[src/rtl/spi_frame_rx.sv]
`default_nettype none
// +------------------------------------------------------------------------+
// | spi_frame_rx: SPI mode-0 slave receiver with CS_n framing and status TX  |
// | Rev 1.0                                                                |
// +------------------------------------------------------------------------+
module spi_frame_rx #(
  parameter int FRAME_BYTES = 9,
  parameter int SYNC_STAGES = 2
) (
  input  logic       sysClk,
  input  logic       rst,
  input  logic       spi_sck,
  input  logic       spi_cs_n,
  input  logic       spi_mosi,
  output logic       spi_miso,
  input  logic [7:0] status_byte,
  output logic [7:0] spi_byte,
  output logic       spi_input_valid,
  output logic [3:0] spi_byte_num,
  output logic       frame_done,
  output logic       frame_error
);

  localparam int              C_FW     = $clog2(SYNC_STAGES + 2);
  localparam logic [C_FW-1:0] C_SETTLE = C_FW'(SYNC_STAGES + 1);
  localparam logic [4:0]      C_FRAME  = 5'(FRAME_BYTES);

  typedef enum logic [1:0] {
    S_IDLE   = 2'd0,
    S_ACTIVE = 2'd1,
    S_DRAIN  = 2'd2
  } state_t;

  logic [SYNC_STAGES-1:0] r_sck_sync;
  logic [SYNC_STAGES-1:0] r_cs_sync;
  logic [SYNC_STAGES-1:0] r_mosi_sync;
  logic                   r_sck_d;
  logic                   r_cs_d;
  logic                   r_mosi_q;
  logic [C_FW-1:0]        r_settle_cnt;
  logic                   r_sck_rise;
  logic                   r_sck_fall;
  logic                   r_cs_fall;
  logic [2:0]             r_cs_rise_dly;

  logic                   w_settled;
  logic                   w_sck;
  logic                   w_cs;
  logic                   w_cs_rise;

  state_t                 r_state;
  state_t                 w_state_next;
  logic [2:0]             r_bit_cnt;
  logic [4:0]             r_byte_cnt;
  logic [7:0]             r_rx_shift;
  logic [7:0]             r_tx_shift;
  logic                   r_pend;
  logic                   w_overrun;
  logic [4:0]             w_bytes_after;

  assign w_sck     = r_sck_sync[SYNC_STAGES-1];
  assign w_cs      = r_cs_sync[SYNC_STAGES-1];
  assign w_settled = (r_settle_cnt == C_SETTLE);
  // cs_rise is delayed so a byte finishing alongside it is counted before the frame is judged
  assign w_cs_rise = r_cs_rise_dly[2];

  // Edges are suppressed until the synchronizers hold real input values after reset,
  // so a CS_n already low at reset release does not look like a fresh frame start.
  always_ff @(posedge sysClk) begin
    if (rst) begin
      r_sck_sync    <= '0;
      r_cs_sync     <= '1;
      r_mosi_sync   <= '0;
      r_sck_d       <= 1'b0;
      r_cs_d        <= 1'b1;
      r_mosi_q      <= 1'b0;
      r_settle_cnt  <= '0;
      r_sck_rise    <= 1'b0;
      r_sck_fall    <= 1'b0;
      r_cs_fall     <= 1'b0;
      r_cs_rise_dly <= '0;
    end else begin
      r_sck_sync    <= {r_sck_sync[SYNC_STAGES-2:0], spi_sck};
      r_cs_sync     <= {r_cs_sync[SYNC_STAGES-2:0], spi_cs_n};
      r_mosi_sync   <= {r_mosi_sync[SYNC_STAGES-2:0], spi_mosi};
      r_sck_d       <= w_sck;
      r_cs_d        <= w_cs;
      r_mosi_q      <= r_mosi_sync[SYNC_STAGES-1];
      if (!w_settled) begin
        r_settle_cnt <= r_settle_cnt + C_FW'(1);
      end
      r_sck_rise    <= w_settled & w_sck & ~r_sck_d;
      r_sck_fall    <= w_settled & ~w_sck & r_sck_d;
      r_cs_fall     <= w_settled & ~w_cs & r_cs_d;
      r_cs_rise_dly <= {r_cs_rise_dly[1:0], w_settled & w_cs & ~r_cs_d};
    end
  end

  assign w_overrun     = r_pend && (r_byte_cnt == C_FRAME);
  assign w_bytes_after = r_byte_cnt + {4'd0, r_pend & ~w_overrun};

  always_ff @(posedge sysClk) begin
    if (rst) begin
      r_state <= S_IDLE;
    end else begin
      r_state <= w_state_next;
    end
  end

  always_comb begin
    w_state_next = r_state;
    case (r_state)
      S_IDLE: begin
        if (r_cs_fall) w_state_next = S_ACTIVE;
      end
      S_ACTIVE: begin
        if (w_cs_rise)      w_state_next = S_IDLE;
        else if (w_overrun) w_state_next = S_DRAIN;
      end
      S_DRAIN: begin
        if (w_cs_rise) w_state_next = S_IDLE;
      end
      default: w_state_next = S_IDLE;
    endcase
  end

  always_ff @(posedge sysClk) begin
    if (rst) begin
      r_bit_cnt       <= 3'd0;
      r_byte_cnt      <= 5'd0;
      r_rx_shift      <= 8'd0;
      r_tx_shift      <= 8'd0;
      r_pend          <= 1'b0;
      spi_byte        <= 8'd0;
      spi_byte_num    <= 4'd0;
      spi_input_valid <= 1'b0;
      frame_done      <= 1'b0;
      frame_error     <= 1'b0;
    end else begin
      spi_input_valid <= 1'b0;
      frame_done      <= 1'b0;
      frame_error     <= 1'b0;
      case (r_state)
        S_IDLE: begin
          if (r_cs_fall) begin
            r_bit_cnt  <= 3'd0;
            r_byte_cnt <= 5'd0;
            r_pend     <= 1'b0;
            r_tx_shift <= status_byte;
          end
        end
        S_ACTIVE: begin
          if (r_sck_rise) begin
            r_rx_shift <= {r_rx_shift[6:0], r_mosi_q};
            r_bit_cnt  <= r_bit_cnt + 3'd1;
            if (r_bit_cnt == 3'd7) r_pend <= 1'b1;
          end
          if (r_sck_fall) begin
            r_tx_shift <= {r_tx_shift[6:0], 1'b0};
          end
          if (r_pend) begin
            r_pend <= 1'b0;
            if (w_overrun) begin
              frame_error <= 1'b1;
            end else begin
              spi_byte        <= r_rx_shift;
              spi_byte_num    <= r_byte_cnt[3:0];
              spi_input_valid <= 1'b1;
              r_byte_cnt      <= r_byte_cnt + 5'd1;
            end
          end
          if (w_cs_rise && !w_overrun) begin
            if ((r_bit_cnt == 3'd0) && (w_bytes_after == C_FRAME)) frame_done  <= 1'b1;
            else                                                   frame_error <= 1'b1;
          end
        end
        default: ;
      endcase
    end
  end

  assign spi_miso = (r_state == S_ACTIVE) & r_tx_shift[7];

endmodule
`default_nettype wire

[config.mk]
export PLATFORM = asap7
export DESIGN_NAME = spi_frame_rx
export DESIGN_NICKNAME = d
export VERILOG_FILES = /design/src/rtl/spi_frame_rx.sv
export SDC_FILE = /design/constraint.sdc
export NUM_CORES = 1
export LEC_CHECK = 0
export BUFFER_PORTS_ARGS = -buffer_cell BUFx3_ASAP7_75t_R
export CAP_MARGIN = 30
export CORE_MARGIN = 1
export CORE_UTILIZATION = 54
export CORNER = TC
export CTS_BUF_LIST = BUFx8_ASAP7_75t_R
export DETAILED_ROUTE_END_ITERATION = 12
export GPL_TIMING_DRIVEN = 0
export PLACE_DENSITY = 0.79
export SLEW_MARGIN = 20
export SYNTH_ARGS = -nofsm -noshare
export SYNTH_HDL_FRONTEND = slang
export SYNTH_SLANG_ARGS = --single-unit
[constraint.sdc]
# times in ps, capacitances in fF
create_clock -name sysClk -period 270 [get_ports sysClk]
set_clock_uncertainty 10 [all_clocks]
set_input_delay 54 -clock sysClk [delete_from_list [all_inputs] [get_ports sysClk]]
set_output_delay 54 -clock sysClk [all_outputs]
set_load 1 [all_outputs]
* Word-level counts from Yosys, hierarchy flattened
Index checks and enable logic that the tools add are counted.
** Storage, ports and cells
- Register bits after elaboration :: 59
- Bits in latches :: 0
- RAM bits :: 0
- Bits in read-only memories :: 0
- Bits of input ports :: 13
- Memories kept :: 0
** Cells by class
- Add/subtract/negate cells :: 4
- Multipliers :: 0
- Divide/modulo/power cells :: 0
- Magnitude comparators :: 0
- Eq/ne operators :: 13
- Shifts and indexed selects :: 0
- Muxes and demuxes :: 26
- Bitwise logic cells :: 18
- Reduce and logical (&&, ||, !) cells :: 17
** Operators by type and width (count)
- 8-bit two-way mux :: 2
- 8-bit one-hot mux with 2 select lines :: 1
- 5-bit two-way mux :: 3
- 2-bit != test (second input constant) :: 6
- 3-bit AND reduction :: 4
- 1-bit AND :: 10
- 5-bit by 4-bit equality test with 1-bit output (second input constant) :: 2
- 1-bit two-way mux :: 10
- 5-bit one-hot mux with 2 select lines :: 1
- 2-bit two-way mux :: 4
- 1-bit inverter :: 8
- 3-bit two-way mux :: 2
- 2-bit one-hot mux with 3 select lines :: 1
- 3-bit one-hot mux with 2 select lines :: 1
- 3-bit OR reduction :: 2
- 5-bit by 1-bit adder with 5-bit output :: 1
- 5-bit by 1-bit adder with 5-bit output (second input constant) :: 1
- 2-bit equality test (second input constant) :: 2
- 2-bit AND reduction :: 2
- 4-bit AND reduction :: 1
- 3-bit by 1-bit adder with 3-bit output (second input constant) :: 1
- 3-bit equality test (second input constant) :: 1
- 1-bit logical AND :: 3
- 3-bit zero test :: 1
- other kinds (8) :: 8

* Logic depth before layout (Yosys ltp)
Gate-level depths: netlist of run 1.
- Depth after elaboration :: 9
- Mapped depth :: 7

* Worst setup path before layout of run 1
OpenSTA, ideal clock, no wires.
- Path kind :: reg-to-reg
- Start :: register r_state[1]
- End :: register r_byte_cnt[2]
- Library setup time :: 21.5 ps
- Arrival :: 235.1 ps
- Data required time :: 238.5 ps
- Setup slack :: 3.4 ps
- Stages on the path, launching flop included :: 7
- Path buffers :: 1
- Period minus slack after synthesis :: 266.6 ps
- Cell sequence :: DFFHQNx1 > INVx2 > OR4x1 > OA211x2 > BUFx6f > OR3x1 > AOI22x1
** Between the ends
- Word-level cells in the longest chain between the ends :: 3
- Elaborated cells between the ends (all ways) :: 8
- Those cells by class :: eq/ne: 4; mux: 1; reduce/logical: 3
** RTL lines
- start, declared :: line 51 : state_t r_state;
- start signal, assigned :: line 106 : r_state <= w_state_next;
- 2-bit by 1-bit equality test with 1-bit output or 2-bit zero test (tied branches) :: line 143 : case (r_state)
- 2-bit != test (no line) or 2-bit nonzero test (tied branches)
- 4-bit AND reduction (no line)
- end signal, assigned :: line 169 : r_byte_cnt <= r_byte_cnt + 5'd1;
- end, declared :: line 54 : logic [4:0] r_byte_cnt;
Several ways; a longest one is shown, not always the timed one.
A chain may end at the register's enable or synchronous reset.

* Final worst setup path of run 1
- Start :: register r_state[0]
- End :: register r_byte_cnt[2]
The elaborated chain is that of the path after synthesis.

==> results.tsv, run 1 <==
metric	value	unit
dpl hpwl	371	um
#FFs+latches synth	59	
maximum VDD drop	3.79	mV
chip height	10.1	um
Synth area leader	DFFHQNx1	
overall power	0.000529	W
final wirelength	530	um
final setup violation count	0	
hold slack	10.6	ps
Worst-path clk slew	13	ps
ant diodes	0	
Period Utilization, post-route	97.2	%
Detail Route Antenna Nets	0	
Congestion Overflow GR	0	
H-Tree Depth	3	
maximum fanout along the worst path	7	
CP max stage cell	DFFHQNx2	
final hold violation count	0	
final setup margin	7.67	ps
First-pass DRT Iterations	4	
placer congestion estimate	0.514	
Top cell by count, worst path	BUFx6f	
Buf/Inv on CP	2	
Syn Nets	281	
P&R area growth vs syn	20.3	%
vias in the first global route	2115	
wire length on M2	224	um
CP Data Required Time	298	ps
first-pass GRT wire length	884	um
drt initial violations	55	
Cells after DPL	354	
syn_area_per_cell	0.131	um2
IO Port Bufs	28	
CP arrival	290	ps
Yosys top cell area share	49.1	%
crit path time final	262	ps
status	finished clean	
CP startpoint kind	flip-flop	
Residual DRC	0	
Slew HR	81.4	%
Max Cap Viol	0	
Setup TNS	0	ps
Die X	10.1	um
Unique masters post-synth	25	
CP endpoint kind	flip-flop	
Cells after Synth	268	
Slew @ Worst Pin	59.6	ps
Skew-Pair Late Insertion Delay	51	ps
area of the die	101	um2
cell family with most CP delay	simple AND/OR/NAND/NOR gates	
CTS tree	built	
Power Density	12500	mW/mm2
gr usage total	6.92	%
pre-CTS WS	-14.6	ps
clk buf depth	2	
static leakage	42.9	nW
largest net degree at the start of global routing	15	
Ports	29	
standard-cell row count	29	
wire per inst	1.41	um
M3 WL	235	um
Min-Delay Path Class	input port to flip-flop	
post-route insts no fill	376	
core box area	62.6	um2
synthesized cell area	35.1	um2
CP Cell Sequence	BUFx6f, OR4x1, OA211x2, BUFx6f, OR3x1, AOI22x1	
share of cells above drive strength 1	36.5	%
M4 WL	41	um
Hold Buf Count CTS	0	
number of vias per cell	6.07	
yosys warns	1	
number of buffers created by CTS	9	
Max Fclk	3810	MHz
Vias	2282	
fillers	345	
RSZ-0062 raised after global routing	false	
CP peak stage delay	65	ps
Initial Util	56.0	%
Slew Limit Fails	0	
Seq/Total Area, Yosys	49.1	%
top post-synthesis cells by area	DFFHQNx1 49%, OA211x2 10%, NAND2x1 9.0%	
clk sinks	59	
nets	326	
CTS root buf	BUFx8	
Worst Setup Path Type	flip-flop to flip-flop	
## power breakdown
part | leakage, nW | total [W] | internal (W) | switching [W]
clock | 3.02 | 0.000247 | 0.000153 | 0.0000937
sequential | 13.1 | 0.000265 | 0.000263 | 0.00000163
combinational | 26.8 | 0.0000169 | 0.00000868 | 0.00000819
## metal layers
metal | track usage (%) | share of wire, %
M2 | 15.7 | 42
M3 | 12.2 | 44
M4 | 2.68 | 7.7
M5 | 3.72 | 5.5
M6 | 0 | 0
M7 | 0 | 0
## cells by family after synthesis
logic type             share of synthesized area (%)
buffers and inverters                           9.40
AND/OR/NAND/NOR                                 22.3
AO/OA/AOI/OAI                                   19.2
flip-flops                                      49.1
## what timing repair did
action / CTS / global route
resized for setup: 3 / 0
setup endpoints to repair: 19 / 11
pin swaps: 1 / 0
setup buffers: 5 / 2
## synth_stat cells
master / instances
AOI21x1: 4
INVx2: 3
AO21x1: 14
AO32x1: 1
NOR2x1: 16
AND4x2: 1
AND3x1: 14
AOI22x1: 1
INVx1: 42
AND2x2: 6
OA211x2: 30
AND4x1: 1
OA21x2: 9
AO22x1: 1
NOR2x2: 1
OR2x2: 1
BUFx2: 10
OR4x1: 3
BUFx3: 3
DFFHQNx1: 59
BUFx6f: 2
NAND3x1: 1
NAND2x1: 36
OAI21x1: 2
OR3x1: 7
## layout make-up
class                      count  area, um2  share of cell area (%)
inverter                      45       2.01                    4.77
clock buffer                  12       2.10                    4.98
tap                           58       1.69                    4.01
buffer                        14       1.20                    2.83
clock inverter                 4      0.204                   0.484
sequential                    59       17.2                    40.9
multi-input combinational    149       14.6                    34.7
timing repair buffer          35       3.12                    7.40
## worst paths after layout
kind	startpoint	end	slack, ps	cells after the start
min reg2reg	r_cs_sync[0]	r_cs_sync[1]	37	1
max	r_state[0]	r_byte_cnt[2]	8	6
min	spi_mosi	r_mosi_sync[0]	11	2
max reg2reg	r_state[0]	r_byte_cnt[2]	8	6
## metrics by stage
step	cell area, um2	util [%]
floorplan	35.1	-
global placement	39.2	62.7
detailed placement	39.2	62.7
CTS	42.0	67.1
global route	42.2	67.4
finish	42.2	67.4
## flip-flops by register name (all words and copies together) (netlist names), 3 cells and up
| signal | cells |
|---|---|
| r_tx_shift | 8 |
| r_cs_rise_dly | 3 |
| spi_byte | 8 |
| r_bit_cnt | 3 |
| r_rx_shift | 8 |
| spi_byte_num | 4 |
| r_byte_cnt | 5 |
## cells in the final DEF (no fill, tap or decap), drive strengths merged
cell	instances
AND3	14
AND4	2
NOR2	17
AO22	1
OR2	1
AOI21	4
OR3	7
OA21	9
OAI21	2
INV	49
OR4	3
AO32	1
NAND3	1
AOI22	1
NAND2	36
DFFHQN	59
OA211	30
BUF	61
AND2	6
AO21	14
Note: power is estimated with default switching activity, not from simulation.
==> run 2: changes to the inputs <==
--- a/config.mk
+++ b/config.mk
@@ -5,15 +5,16 @@
 export SDC_FILE = /design/constraint.sdc
 export NUM_CORES = 1
 export LEC_CHECK = 0
+export ABC_AREA = 1
 export BUFFER_PORTS_ARGS = -buffer_cell BUFx3_ASAP7_75t_R
 export CAP_MARGIN = 30
 export CORE_MARGIN = 1
-export CORE_UTILIZATION = 54
+export CORE_UTILIZATION = 55
 export CORNER = TC
 export CTS_BUF_LIST = BUFx8_ASAP7_75t_R
 export DETAILED_ROUTE_END_ITERATION = 12
 export GPL_TIMING_DRIVEN = 0
-export PLACE_DENSITY = 0.79
+export PLACE_DENSITY = 0.8
 export SLEW_MARGIN = 20
 export SYNTH_ARGS = -nofsm -noshare
 export SYNTH_HDL_FRONTEND = slang
==> results.tsv, run 2 <==
metric	value	unit	change
share of cells above drive strength 1	25.5	%	was 36.5%
R2R depth	7		was 6
syn_area_per_cell	0.131	um2	about the same
reg2reg start	r_state[1]		was r_state[0]
Post-synth ARST share	0	%	unchanged
core box area	66.9	um2	was 62.6 um2
CP startpoint kind	flip-flop		unchanged
Seq/Total Area, Yosys	45.2	%	was 49.1%
number of vias per cell	6.03		was 6.07
Slew HR	80.1	%	was 81.4%
area of the die	106	um2	was 101 um2
Cells after DPL	378		was 354
Buf/Inv on CP	3		was 2
wire per inst	1.47	um	was 1.41 um
standard-cell row count	30		was 29
flop2flop setup slack	15	ps	was 8 ps
CP max stage cell	DFFHQNx1		was DFFHQNx2
clk sinks	59		unchanged
Initial Util	56.8	%	was 56.0%
synth cell count leaders	59 x DFFHQNx1, 53 x NOR2x1, 42 x INVx1		was 59 x DFFHQNx1, 42 x INVx1, 36 x NAND2x1
RSZ-0062 raised after global routing	false		unchanged
CP arrival	199	ps	was 290 ps
final setup violation count	0		unchanged
Ports	29		unchanged
post-route insts no fill	397		was 376
Syn Nets	304		was 281
chip height	10.3	um	was 10.1 um
biggest registers after layout	r_rx_shift (8), r_tx_shift (8), spi_byte (8)		unchanged
most frequent cell after synthesis	DFFHQNx1		unchanged
Congestion Overflow GR	0		unchanged
Min-Delay Path Class	input port to flip-flop		unchanged
number of buffers created by CTS	9		unchanged
vias in the first global route	2371		was 2115
CTS tree	built		unchanged
dpl hpwl	440	um	was 371 um
Residual DRC	0		unchanged
hold slack	10.0	ps	was 10.6 ps
Worst-path clk slew	14	ps	was 13 ps
crit path time final	263	ps	was 262 ps
#FFs+latches synth	59		unchanged
nets	345		was 326
first-pass GRT wire length	1000	um	was 884 um
final setup margin	7.27	ps	was 7.67 ps
final hold violation count	0		unchanged
Cells after Synth	291		was 268
CP Data Required Time	206	ps	was 298 ps
Max Fclk	3810	MHz	about the same
Synth area leader	DFFHQNx1		unchanged
maximum VDD drop	3.39	mV	was 3.79 mV
maximum fanout along the worst path	10		was 7
Period Utilization, post-route	97.3	%	was 97.2%
placer congestion estimate	0.537		was 0.514
RR Endpoint	r_tx_shift[7]		was r_byte_cnt[2]
cell family with most CP delay	buffers and inverters		was simple AND/OR/NAND/NOR gates
final core utilization	66.7	%	was 67.4%
H-Tree Depth	3		unchanged
IO Port Bufs	27		was 28
gr usage total	7.31	%	was 6.92%
First-pass DRT Iterations	3		was 4
Die X	10.3	um	was 10.1 um
Vias	2395		was 2282
Yosys top cell area share	45.2	%	was 49.1%
fillers	347		was 345
Setup TNS	0	ps	unchanged
CP endpoint kind	primary output		was flip-flop
Hold EP	r_mosi_sync[0]		unchanged
M3 WL	280	um	was 235 um
M4 WL	38	um	was 41 um
Worst Setup Path Type	flip-flop to primary output		was flip-flop to flip-flop
CTS root buf	BUFx8		unchanged
Hold Path Origin	spi_mosi		unchanged
wire length on M2	239	um	was 224 um
Slew Limit Fails	0		unchanged
P&R area growth vs syn	17.3	%	was 20.3%
clk buf depth	2		unchanged
Unique masters post-synth	25		unchanged
commonest non-fill, non-tap cell in the layout	DFFHQNx1		unchanged
yosys warns	1		unchanged
final wirelength	585	um	was 530 um
Skew-Pair Late Insertion Delay	52	ps	was 51 ps
Max Cap Viol	0		unchanged
pre-CTS WS	14.0	ps	was -14.6 ps
Slew @ Worst Pin	63.8	ps	was 59.6 ps
CP peak stage delay	58	ps	was 65 ps
top post-synthesis cells by area	DFFHQNx1 45%, NOR2x1 12%, AOI21x1 5.5%		was DFFHQNx1 49%, OA211x2 10%, NAND2x1 9.0%
most frequent cells in the layout	59 x DFFHQNx1, 53 x NOR2x1, 44 x INVx1		was 57 x DFFHQNx1, 45 x INVx1, 36 x BUFx3
Detail Route Antenna Nets	0		unchanged
largest net degree at the start of global routing	11		was 15
Power Density	11600	mW/mm2	was 12500 mW/mm2
drt initial violations	64		was 55
static leakage	42.3	nW	was 42.9 nW
Hold Buf Count CTS	0		unchanged
most common flop cell mapped by yosys	DFFHQNx1		unchanged
Hold Path Cell Cnt	2		unchanged
status	finished clean		unchanged
synthesized cell area	38.0	um2	was 35.1 um2
ant diodes	0		unchanged
CP Cell Sequence	INVx2, NAND2x2, BUFx6f, NOR2x1, BUFx3		was BUFx6f, OR4x1, OA211x2, BUFx6f, OR3x1, AOI22x1
run 2: cell types whose count changed after synthesis, moves of 6 or more:
cell / change
AOI21x1: +14
AO21x1: +8
OA21x2: +6
OA211x2: -30
AND3x1: -8
AOI211x1: +11
NOR2x1: +37
NAND2x1: -14
run 2: power by group:
part / internal [W] / leakage [nW] / switching (W)
clock network: 0.000132 / 2.77 / 0.000101
registers: 0.000263 / 13.0 / 0.00000146
logic: 0.00000866 / 26.5 / 0.0000108
run 2: layout make-up:
class	instances	area, um2	area share, %
Sequential cell	59	17.2	38.6
Multi-Input combinational cell	175	17.7	39.6
Inverter	45	2.04	4.58
Buffer	12	1.17	2.61
Timing Repair Buffer	30	2.62	5.88
Tap cell	60	1.75	3.92
Clock inverter	6	0.394	0.882
Clock buffer	10	1.75	3.92
run 2: how the worst max path moves through the flow:
stage | start | endpoint | depth (start not counted) | slack (ps)
finish | r_state[0] | spi_miso | 5 | 7
detailed placement | r_state[0] | r_rx_shift[3] | 6 | 14
global placement | r_state[0] | r_rx_shift[6] | 6 | 17
floorplan | r_state[0] | r_rx_shift[1] | 6 | 32
CTS | r_state[0] | spi_miso | 5 | 8
global route | r_state[0] | spi_miso | 5 | 1
run 2: kinds of logic after synthesis:
group	share of synthesized area (%)
AOI/OAI and AO/OA	21.3
buffers and inverters	8.24
DFF	45.2
and+or+nand+nor	25.2
run 2: per-stage QoR:
stage | cell area (um2) | total power, W
2_1_floorplan | 38.0 | 0.000286
3_3_place_gp | 42.1 | 0.000291
3_5_place_dp | 42.1 | 0.000292
4_1_cts | 44.6 | 0.000520
5_1_grt | 44.6 | 0.000530
6_report | 44.6 | 0.000517
run 2: timing repair:
item | in CTS | in global routing
hold endpoints to repair | 0 | 0
gates resized for setup | 3 | 0
setup buffers | 3 | 0
setup endpoints to repair | 1 | 0
run 2: metal layers:
| layer | global-route usage, % | vias to the layer above | share of wire, % |
|---|---|---|---|
| M1 | - | 1008 | - |
| M2 | 15.1 | 1273 | 41 |
| M3 | 14.0 | 85 | 48 |
| M4 | 3.44 | 29 | 6.5 |
| M5 | 3.15 | 0 | 4.3 |
| M6 | 0 | 0 | 0 |
| M7 | 0 | - | 0 |
